## config.mk

```make
export PLATFORM = asap7
export DESIGN_NAME = sha256_req_arbiter
export DESIGN_NICKNAME = d
export VERILOG_FILES = /design/src/rtl/sha256_req_arbiter.sv
export SDC_FILE = /design/constraint.sdc
export NUM_CORES = 1
export LEC_CHECK = 0
export BUFFER_PORTS_ARGS = -buffer_cell BUFx4_ASAP7_75t_R
export CORE_AREA = 1.5 1.5 28.8 29
export CORNER = TC
export CTS_CLUSTER_DIAMETER = 15
export DETAILED_ROUTE_END_ITERATION = 8
export DIE_AREA = 0 0 30.3 30.5
export GPL_TIMING_DRIVEN = 0
export PLACE_DENSITY = 0.46
export SLEW_MARGIN = 0
export SYNTH_ARGS = -nofsm -noshare
export SYNTH_HDL_FRONTEND = slang
export SYNTH_SLANG_ARGS = --single-unit
```

## constraint.sdc

```tcl
# times in ps, capacitances in fF
create_clock -name clk -period 520 [get_ports clk]
set_input_delay 26 -clock clk [delete_from_list [all_inputs] [get_ports clk]]
set_output_delay 26 -clock clk [all_outputs]
set_load 10 [all_outputs]
```

## src/rtl/sha256_req_arbiter.sv

```systemverilog
// sha256_req_arbiter: shares one sha256_top core between NUM_REQ message
// sources. A source owns the core for a whole message (words in, digest out),
// and ownership rotates round-robin.
// Optional feature macro: SHA_ARB_TIMEOUT_EN adds a stall watchdog, which
// resets the core and releases a stalled owner. It also adds a timeout_err port.
module sha256_req_arbiter #(
   parameter int NUM_REQ = 4,
   parameter int TIMEOUT = 4096,
   localparam int IDX_W = $clog2(NUM_REQ)
) (
   input  logic                   clk,
   input  logic                   rst,
   input  logic [NUM_REQ-1:0]     req_valid,
   input  logic [64*NUM_REQ-1:0]  req_data,
   input  logic [NUM_REQ-1:0]     req_last,
   input  logic [7*NUM_REQ-1:0]   req_inv_bits,
   output logic [NUM_REQ-1:0]     req_ready,
   input  logic [NUM_REQ-1:0]     hash_ready,
   output logic [NUM_REQ-1:0]     hash_valid,
   output logic [255:0]           hash_out,
   output logic [63:0]            core_data_in,
   output logic                   core_data_valid,
   output logic                   core_last_block,
   output logic [6:0]             core_inv_bits,
   output logic                   core_ready_send,
   input  logic                   core_ready_rcv,
   input  logic                   core_hash_valid,
   input  logic [255:0]           core_hash_value,
   output logic                   core_srst,
   output logic [IDX_W-1:0]       grant_idx,
`ifdef SHA_ARB_TIMEOUT_EN
   output logic [NUM_REQ-1:0]     timeout_err,
`endif
   output logic                   busy
);

   typedef enum logic [1:0] {IDLE, STREAM, WAIT_HASH} state_t;

   state_t           state_reg, state_next;
   logic [IDX_W-1:0] grant_reg, grant_next;
   logic [IDX_W-1:0] rr_reg, rr_next;
   logic [IDX_W-1:0] grant_inc;

   logic [63:0]      data_arr [NUM_REQ];
   logic [6:0]       inv_arr  [NUM_REQ];
   logic [IDX_W-1:0] cand_idx [NUM_REQ];
   logic [NUM_REQ-1:0] cand_valid;

   logic             found;
   logic [IDX_W-1:0] winner;
   logic             word_xfer, last_xfer, hash_xfer, timeout_hit;

   // Unpack the flat requester buses and build the request vector rotated so
   // that position 0 corresponds to the round-robin pointer.
   genvar gi;
   generate
      for (gi = 0; gi < NUM_REQ; gi++) begin : g_req
         assign data_arr[gi]   = req_data[64*gi +: 64];
         assign inv_arr[gi]    = req_inv_bits[7*gi +: 7];
         assign cand_idx[gi]   = IDX_W'((32'(rr_reg) + gi) % NUM_REQ);
         assign cand_valid[gi] = req_valid[cand_idx[gi]];
      end
   endgenerate

   // Priority pick: the first requesting source at or after rr_ptr, with wrap.
   always_comb begin
      found  = 1'b0;
      winner = '0;
      for (int k = NUM_REQ - 1; k >= 0; k--) begin
         if (cand_valid[k]) begin
            found  = 1'b1;
            winner = cand_idx[k];
         end
      end
   end

   assign grant_inc = (grant_reg == IDX_W'(NUM_REQ - 1)) ? '0 : grant_reg + 1'b1;
   assign word_xfer = (state_reg == STREAM) && req_valid[grant_reg] && core_ready_rcv;
   assign last_xfer = word_xfer && req_last[grant_reg];
   assign hash_xfer = (state_reg == WAIT_HASH) && core_hash_valid && hash_ready[grant_reg];

`ifdef SHA_ARB_TIMEOUT_EN
   localparam int CNT_W = $clog2(TIMEOUT + 1);
   logic [CNT_W-1:0]   wd_reg;
   logic [NUM_REQ-1:0] terr_reg;
   logic               tpulse_reg;

   assign timeout_hit = (state_reg != IDLE) && !(word_xfer || hash_xfer) &&
                        (wd_reg == CNT_W'(TIMEOUT - 1));

   // Watchdog: counts owned cycles without progress; any transfer restarts it.
   always_ff @(posedge clk) begin
      if (rst || state_reg == IDLE || word_xfer || hash_xfer || timeout_hit) begin
         wd_reg <= '0;
      end else begin
         wd_reg <= wd_reg + 1'b1;
      end
   end

   // One-cycle error flag for the stalled owner plus a one-cycle core reset.
   always_ff @(posedge clk) begin
      terr_reg   <= '0;
      tpulse_reg <= 1'b0;
      if (!rst && timeout_hit) begin
         terr_reg[grant_reg] <= 1'b1;
         tpulse_reg          <= 1'b1;
      end
   end

   assign timeout_err = terr_reg;
   assign core_srst   = rst | tpulse_reg;
`else
   assign timeout_hit = 1'b0;
   assign core_srst   = rst;
`endif

   // State, owner and round-robin pointer registers.
   always_ff @(posedge clk) begin
      if (rst) begin
         state_reg <= IDLE;
         grant_reg <= '0;
         rr_reg    <= '0;
      end else begin
         state_reg <= state_next;
         grant_reg <= grant_next;
         rr_reg    <= rr_next;
      end
   end

   // Next-state logic and the owner's pass-through muxing; outputs are held
   // quiet while reset is asserted.
   always_comb begin
      state_next      = state_reg;
      grant_next      = grant_reg;
      rr_next         = rr_reg;
      req_ready       = '0;
      hash_valid      = '0;
      hash_out        = '0;
      core_data_in    = '0;
      core_data_valid = 1'b0;
      core_last_block = 1'b0;
      core_inv_bits   = '0;
      core_ready_send = 1'b0;
      case (state_reg)
         IDLE: begin
            if (found) begin
               grant_next = winner;
               state_next = STREAM;
            end
         end
         STREAM: begin
            if (!rst) begin
               core_data_valid      = req_valid[grant_reg];
               core_data_in         = data_arr[grant_reg];
               core_last_block      = req_last[grant_reg];
               core_inv_bits        = inv_arr[grant_reg];
               req_ready[grant_reg] = core_ready_rcv;
            end
            if (last_xfer) state_next = WAIT_HASH;
         end
         WAIT_HASH: begin
            if (!rst) begin
               core_ready_send       = hash_ready[grant_reg];
               hash_valid[grant_reg] = core_hash_valid;
               hash_out              = core_hash_value;
            end
            if (hash_xfer) begin
               state_next = IDLE;
               rr_next    = grant_inc;
            end
         end
         default: state_next = IDLE;
      endcase
      if (timeout_hit) begin
         state_next = IDLE;
         rr_next    = grant_inc;
      end
   end

   assign grant_idx = grant_reg;
   assign busy      = !rst && (state_reg != IDLE);

endmodule

```

==> results of run 1 <==
-- layer usage --
| metal | track usage | part of all wire | up-vias |
|---|---|---|---|
| M7 | 0 | 0 | - |
| M6 | 0.00228 | 0.0023 | 4 |
| M5 | 0.0919 | 0.16 | 6 |
| M4 | 0.132 | 0.23 | 572 |
| M3 | 0.141 | 0.31 | 1391 |
| M2 | 0.176 | 0.30 | 5891 |
| M1 | - | - | 4603 |
-- power groups by stage --
stage / combinational [mW] / sequential [mW] / clock, mW
after floorplan: 0.188 / 0.0159 / 0
after detailed placement: 0.362 / 0.0160 / 0
after global routing: 0.372 / 0.0157 / 0.0260
after CTS: 0.363 / 0.0157 / 0.0252
final: 0.359 / 0.0157 / 0.0251
after global placement: 0.361 / 0.0160 / 0
-- cells in the mapped netlist --
cell,number
AND2x2,401
AO21x1,148
BUFx2,83
OA211x2,79
OR2x2,71
INVx1,16
NAND2x1,11
AND4x1,8
DFFHQNx1,6
AND3x1,5
OA21x2,4
BUFx3,3
NOR2x1,3
OR5x1,2
AND5x1,1
AO221x1,1
AO32x1,1
AOI211x1,1
AOI21x1,1
AOI221x1,1
BUFx12f,1
BUFx4f,1
BUFx6f,1
INVx2,1
OR3x1,1
XOR2x2,1
-- final cells by class --
type                            count  share of cell area
Buffer                             89              0.0387
Multi-Input combinational cell    740               0.384
Timing Repair Buffer              897               0.519
Tap cell                          253              0.0418
Sequential cell                     6             0.00991
Inverter                           17             0.00430
Clock buffer                        3             0.00297
-- through the flow --
step | total power [mW] | setup slack (ps) | utilization
2_1_floorplan | 0.204 | 248 | -
3_3_place_gp | 0.377 | 175 | 0.237
3_5_place_dp | 0.378 | 177 | 0.237
4_1_cts | 0.404 | 127 | 0.237
5_1_grt | 0.414 | 115 | 0.237
6_report | 0.400 | 135 | 0.237
-- critical path: stages, from the launching register on --
cell and delay, ps:
DFFHQNx1 66, INVx1 29, AND3x1 33, BUFx2 31, BUFx2 41, BUFx2 42
AND2x2 28, BUFx4 34
-- worst paths after layout --
check / endpoint / cells past startpoint / slack, ps
max: hash_out[98] / 7 / 135
min: grant_idx[0] / 2 / 6
max reg2reg: state_reg[1] / 7 / 251
min reg2reg: state_reg[1] / 2 / 81
-- cells by family (layout without fill, tap and decap cells) --
group           after synthesis  count (layout)
simple gates                503             503
compound gates              236             236
buf+inv                     106            1006
flops                         6               6
xor+xnor                      1               1
==> reports/metrics.yaml, run 1 <==
hold_ws_ps: 6.33
antenna_left: 0
syn_to_final_growth_pct: 129
yosysSeqAreaShare: 0.0227
synth_xor_xnor_area_share: 0.00208
netSwitchingFraction: 0.413
synth-simple-area-share: 0.574
rows: 101
fin_crit_sh: 0.741
synth.yosys.warnings: 1
mostFrequentLayoutCells: "BUFx4, AND2x2, AO21x1"
finalSetupTns_ps: 0
postLayoutCellArea_um2: 176
vdd_drop_max_uv: 1020
cts_resized: 0
fmax_mhz: 2590
p_switching_uw: 165
clkLatencyLatePin_ps: 42
p_leak_nw: 235
drc: 0
clock_sinks: 6
cp-end-kind: "output pin"
dr.pass1.iters: 4
dp_cells: 2002
post-cts-setup-buffers: 0
avgSynthCellArea_um2: 0.0904
outcome: "finished clean"
setup_viol: 0
syn_area_um2: 77.0
hp-class: "input port to flop"
slew_viol_final: 0
cts_hold_buf: 0
critPathMaxFanout: 10
worstMarginPinSlew_ps: 60.5
die_h_um: 30.5
comb_power_share: 0.898
floorplan.initialDensity: 0.104
clock_power_share: 0.063
holdCritStartpoint: "rst"
grt_use_total: 0.106
multi_input_area_um2: 67.7
pwr-share-seq: 0.039
synth_compound_area_frac: 0.303
dp_hpwl_um: 7920
cts_buffers: 3
design.core.area_um2: 744
hold_viol: 0
grt_pass1_vias: 12000
startpoint_type: "flop"
post_synth_inst_count: 852
crit_required_ps: 494
slew_headroom: 0.811
min_period_ps: 385
wl_m3_um: 2650
synth_top_area_share: 0.455
place.gp.congestion: 0.640
nNetsFinal: 2310
num_antenna_cells: 0
die_w_um: 30.3
num_vias: 12500
pin_count: 898
cts_tree: "done"
clock_skew_ps: 0.604
timing.rr.start: "grant_idx[1]"
synth_area_leader_cell: "AND2x2"
maxCapViolCount: 0
route.layer.m2.wl_um: 2600
io_buffers: 897
overflow: 0
regArea_um2: 1.75
drive_gt1_frac: 0.882
wl_per_cell_um: 4.29
wl_m4_um: 1980
p_int_uw: 235
ys_ff_latch: 6
crit_path_start: "state_reg[1]"
clockBufferDepth: 2
synth_comb_area_leader: "simple AND/OR/NAND/NOR gates"
clk_pin_slew_ps: 10
ys_top_cells_by_area: "AND2x2, AO21x1, OA211x2"
wirelength_um: 8590
synth_cell_types: 26
dieArea_um2: 924
first_iter_violations: 181
nFillCells: 3614
dpl_cell_area_um2: 176
instances_no_fill: 2005
crit_arrival_ps: 359
grt_pass1_wl_um: 10900
synthAdderAreaFrac: 0
htree_levels: 1
rsz0062_at_grt: "false"
vias_per_cell: 6.22
cts_root_buf: "BUFx8"
grt_max_degree: 11
crit_type: "flop to output pin"
syn_nets: 1408
powerDensity_nw_per_um2: 2270
final_common_cell: "BUFx4"
(Power assumes the default switching activity.)
==> run 2: changes to the inputs <==
Settings changed: ABC_AREA set to 1, CORE_AREA 1.5 1.5 28.8 29 to 1.5 1.5 29.3 29.5, DIE_AREA 0 0 30.3 30.5 to 0 0 30.8 31, PLACE_DENSITY 0.46 to 0.44.
Clock period 520 ps to 360 ps, I/O delays scaled along.
==> run 2 against run 1 <==
Compared with the run above:
- core utilization down 1.9 points
- synthesized cell count down 20%
- worst setup slack worse by 120 ps
- wire length down 2.2%
- non-clock buffer count up 15
- register-to-register slack worse by 160 ps
- die area up 3.3%
- critical path type unchanged
- critical endpoint is now core_data_in[28]
- largest cell class unchanged
- largest power group unchanged
==> reports/metrics.yaml, run 2 <==
setup_viol: 0
nNetsFinal: 2145
powerDensity_nw_per_um2: 3470
crit_required_ps: 342
mostFrequentLayoutCells: "BUFx4, AND3x1, AO22x1"
antenna_left: 0
total_power_uw: 584
cts_tree: "done"
ys_top_cells_by_area: "AND3x1, AO22x1, OA21x2"
crit_type: "flop to output pin"
grt_max_degree: 11
vias_per_cell: 6.68
yosysMostFrequentCell: "AND3x1"
finalSetupTns_ps: 0
postLayoutCellArea_um2: 169
cts_buffers: 3
fin_crit_sh: 0.969
clock_sinks: 6
wl_per_cell_um: 4.55
syn_area_um2: 68.5
crit_arrival_ps: 331
post-route-util: 0.218
post_synth_inst_count: 684
hp-class: "input port to flop"
grt_pass1_wl_um: 10700
worst_slack_ps: 11.2
dp_cells: 1838
die_w_um: 30.8
p_leak_nw: 208
synth_top_area_share: 0.342
wirelength_um: 8400
synth_area_leader_cell: "AND3x1"
reg2reg_depth: 9
synth_ff_type: "DFFHQNx1"
grt_pass1_vias: 12000
cp-end-kind: "output pin"
outcome: "finished clean"
instances_no_fill: 1845
clock_skew_ps: 1.29
synth.yosys.warnings: 1
syn_to_final_growth_pct: 146
io_buffers: 896
slew_viol_final: 0
async_flop_share: 0
num_vias: 12300
dpl_cell_area_um2: 167
place.gp.congestion: 0.635
clkLatencyLatePin_ps: 42
drc: 0
yosysSeqAreaShare: 0.0255
hold_ws_ps: 15.0
first_iter_violations: 189
avgSynthCellArea_um2: 0.100
hold_viol: 0
dr.pass1.iters: 4
design.core.area_um2: 772
synth_cell_types: 28
critPathMaxFanout: 10
overflow: 0
place_ws_ps: 27.1
nFillCells: 3627
rows: 103
min_period_ps: 349
clockBufferDepth: 2
dp_hpwl_um: 7710
rsz0062_at_grt: "true"
htree_levels: 1
die_h_um: 31
wl_m4_um: 1900
syn_nets: 1240
synth_commonest_cells: "AND3x1, AO22x1, BUFx2, OA21x2, BUFx3"
ys_ff_latch: 6
startpoint_type: "flop"
num_antenna_cells: 0
drive_gt1_frac: 0.697
final_common_cell: "BUFx4"
route.layer.m2.wl_um: 2730
wl_m3_um: 2700
clk_pin_slew_ps: 10
floorplan.initialDensity: 0.0888
slew_headroom: 0.786
vdd_drop_max_uv: 1600
maxCapViolCount: 0
holdPathStages: 3
fmax_mhz: 2870
dieArea_um2: 955
worstMarginPinSlew_ps: 68.4
grt_use_total: 0.100
pin_count: 898
cts_root_buf: "BUFx8"
-- run 2: report_power, final --
part	internal [mW]	total, mW	switching [mW]
clock network	0.0281	0.0369	0.00886
registers	0.0220	0.0236	0.00152
logic	0.268	0.524	0.256
total	0.318	0.584	0.266
-- run 2: final cells by class --
cell class / instances / area, um2 / share of cell area
Buffer: 101 / 8.15 / 0.0484
Clock buffer: 3 / 0.525 / 0.00311
Inverter: 17 / 1.02 / 0.00606
Multi-Input combinational cell: 560 / 57.8 / 0.343
Sequential cell: 6 / 1.75 / 0.0104
Tap cell: 258 / 7.52 / 0.0446
Timing Repair Buffer: 900 / 91.8 / 0.545
-- run 2: cells by family after synthesis --
group                  share of synthesized area
AO/OA/AOI/OAI                              0.427
flip-flops                                0.0255
buffers and inverters                      0.132
AND/OR/NAND/NOR                            0.410
XOR/XNOR                                 0.00489
-- run 2: timing repair --
action                                  CTS  global route
hold buffers                              1             0
resized for setup                         2             5
setup buffers                             0             3
endpoints found under the setup margin   63            50
endpoints found under the hold margin     2             0
cloned                                    0             0
pin swaps                                 0             0
-- run 2: metal layers --
layer,global-route usage,share of wire,vias to the layer above
M6,0,0,2
M1,-,-,4393
M3,0.141,0.32,1312
M4,0.119,0.23,489
M5,0.0708,0.13,4
M7,0,0,-
M2,0.178,0.33,6116
-- run 2: final timing paths --
kind,endpoint,startpoint,slack (ps)
hold / removal,state_reg[0],rst,15
hold reg to reg,rr_reg[0],rr_reg[0],79
setup reg to reg,rr_reg[0],grant_idx[0],93
setup / recovery,core_data_in[28],grant_idx[0],11
-- run 2: critical path, cell delays in order, from the launching register on --
cell and delay (ps):
DFFHQNx1 67, INVx4 25, NOR2x1 16, BUFx2 37, BUFx3 38, AO22x1 34
OA21x2 26, BUFx4 35
==> run 3: changes to the inputs <==
Settings changed: ABC_AREA 1 to unset, CORE_AREA 1.5 1.5 29.3 29.5 to 1.5 1.5 29.2 29.4, DIE_AREA 0 0 30.8 31 to 0 0 30.7 30.9, PLACE_DENSITY 0.44 to 0.45.
==> run 3 against run 2 <==
Compared with the run above:
- global-route usage increased by 1.6 points
- cell area increased by 5.3%
- final cell count increased by 9.0%
- power decreased by 0.16%
- fmax decreased by 0.47%
- sequential power decreased by 4%
- first-iteration DRC count decreased by 5.3%
- core utilization increased by 1.5 points
- critical path type unchanged
==> reports/metrics.yaml, run 3 (synthesis results as in run 1) <==
nFillCells: 3695
dieArea_um2: 949
die_h_um: 30.9
slew_headroom: 0.798
slowest_delay_ps: 52
p_leak_nw: 237
final_common_cell: "BUFx4"
min_to: "grant_idx[0]"
htree_levels: 1
fmax_mhz: 2850
pin_count: 898
first_iter_violations: 179
crit_type: "flop to output pin"
min_period_ps: 350
grt_pass1_wl_um: 12000
worstMarginPinSlew_ps: 64.5
clock_power_share: 0.062
r2r_end: "state_reg[1]"
die_w_um: 30.7
crit_required_ps: 342
startpoint_type: "flop"
clk_pin_slew_ps: 10
setup_viol: 0
p_int_uw: 341
cp-end-kind: "output pin"
comb_power_share: 0.899
p_switching_uw: 242
drive_gt1_frac: 0.884
netSwitchingFraction: 0.414
antenna_left: 0
holdCritStartpoint: "rst"
clkLatencyLatePin_ps: 42
clockBufferDepth: 2
regArea_um2: 1.75
vias_per_cell: 6.52
num_vias: 13100
powerDensity_nw_per_um2: 3290
num_antenna_cells: 0
vdd_drop_max_uv: 1170
dpl_cell_area_um2: 176
hold_viol: 0
postLayoutCellArea_um2: 177
nNetsFinal: 2313
overflow: 0
critPathMaxFanout: 10
crit_arrival_ps: 332
critPathSlowestCell: "DFFHQNx1"
rows: 102
floorplan.initialDensity: 0.101
worst_slack_ps: 9.59
io_buffers: 897
place.gp.congestion: 0.692
fin_crit_sh: 0.973
cts_buffers: 3
timing.reg2reg.setup_slack_ps: 94
wirelength_um: 9670
drc: 0
rsz0062_at_grt: "true"
grt_pass1_vias: 12200
dr.pass1.iters: 4
pwr-share-seq: 0.039
cts_root_buf: "BUFx8"
clock_skew_ps: 0.800
design.core.area_um2: 761
place_ws_ps: 23.0
maxCapViolCount: 0
slew_viol_final: 0
timing.rr.start: "grant_idx[1]"
reg2reg_depth: 7
multi_input_area_um2: 67.7
clock_sinks: 6
grt_max_degree: 11
hp-class: "input port to flop"
holdPathStages: 3
mostFrequentLayoutCells: "BUFx4, AND2x2, AO21x1"
grt_use_total: 0.116
dp_hpwl_um: 8960
outcome: "finished clean"
cts_tree: "done"
crit_chain: "BUFx6f, BUFx12f, BUFx3, BUFx3, AND2x2, AO21x1, OA211x2, BUFx4"
syn_to_final_growth_pct: 130
wl_per_cell_um: 4.81
crit_top_cell: "BUFx3"
==> run 3: power by group through the flow <==
stage / sequential (mW) / combinational [mW] / clock [mW]
final: 0.0226 / 0.525 / 0.0361
after global routing: 0.0227 / 0.542 / 0.0375
after CTS: 0.0225 / 0.528 / 0.0363
after detailed placement: 0.0231 / 0.524 / 0
after global placement: 0.0231 / 0.523 / 0
after floorplan: 0.0230 / 0.272 / 0
==> run 3: how the worst max path moves through the flow <==
stage | start | to | slack, ps | depth (start not counted)
after floorplan | grant_idx[1] | hash_valid[2] | 96 | 5
after global placement | grant_idx[1] | core_data_in[12] | 24 | 8
after detailed placement | grant_idx[1] | core_data_in[7] | 23 | 8
after CTS | grant_idx[1] | core_data_in[59] | -0.5 | 8
after global routing | grant_idx[1] | core_data_in[2] | -2 | 8
final | grant_idx[1] | core_data_in[12] | 10 | 8
==> run 3: layout make-up <==
type	count	area share
repair buffers	900	0.518
inverters	17	0.00436
multi-input cells	740	0.382
plain buffers	89	0.0415
clock buffers	3	0.00296
flip-flops and latches	6	0.00986
well taps	256	0.0421
==> run 3: metrics by stage <==
| step | total power [mW] | hold slack (ps) | std cells | TNS (ps) | utilization |
|---|---|---|---|---|---|
| global route | 0.603 | 15.0 | 2011 | -9.42 | 0.233 |
| floorplan | 0.295 | 12.7 | 852 | 0 | - |
| detailed placement | 0.547 | 41.8 | 2005 | 0 | 0.231 |
| CTS | 0.586 | 14.0 | 2011 | -1.11 | 0.233 |
| finish | 0.583 | 14.4 | 2011 | 0 | 0.233 |
| global placement | 0.546 | 41.9 | 2005 | 0 | 0.231 |
==> run 3: timing repair <==
item,in CTS,in global routing
hold buffers,1,0
endpoints found under the hold margin,2,0
setup endpoints to repair,263,68
gates resized for setup,16,13
setup buffers,2,0
==> run 3: metal layers <==
layer  wire length [um]  up-vias  global-route usage
M1                    -     4609                   -
M2                 3070     6430               0.208
M3                 3010     1480               0.157
M4                 2180      567               0.134
M5                 1350       14              0.0922
M6                   67        6             0.00778
M7                    0        -                   0
==> run 3: worst max-delay path, delay by kind of cell, from the launching register on <==
kind                   cells  cell delay (ps)
AO/OA/AOI/OAI              2               57
flip-flops                 1               52
buffers and inverters      5              148
AND/OR/NAND/NOR            1               26
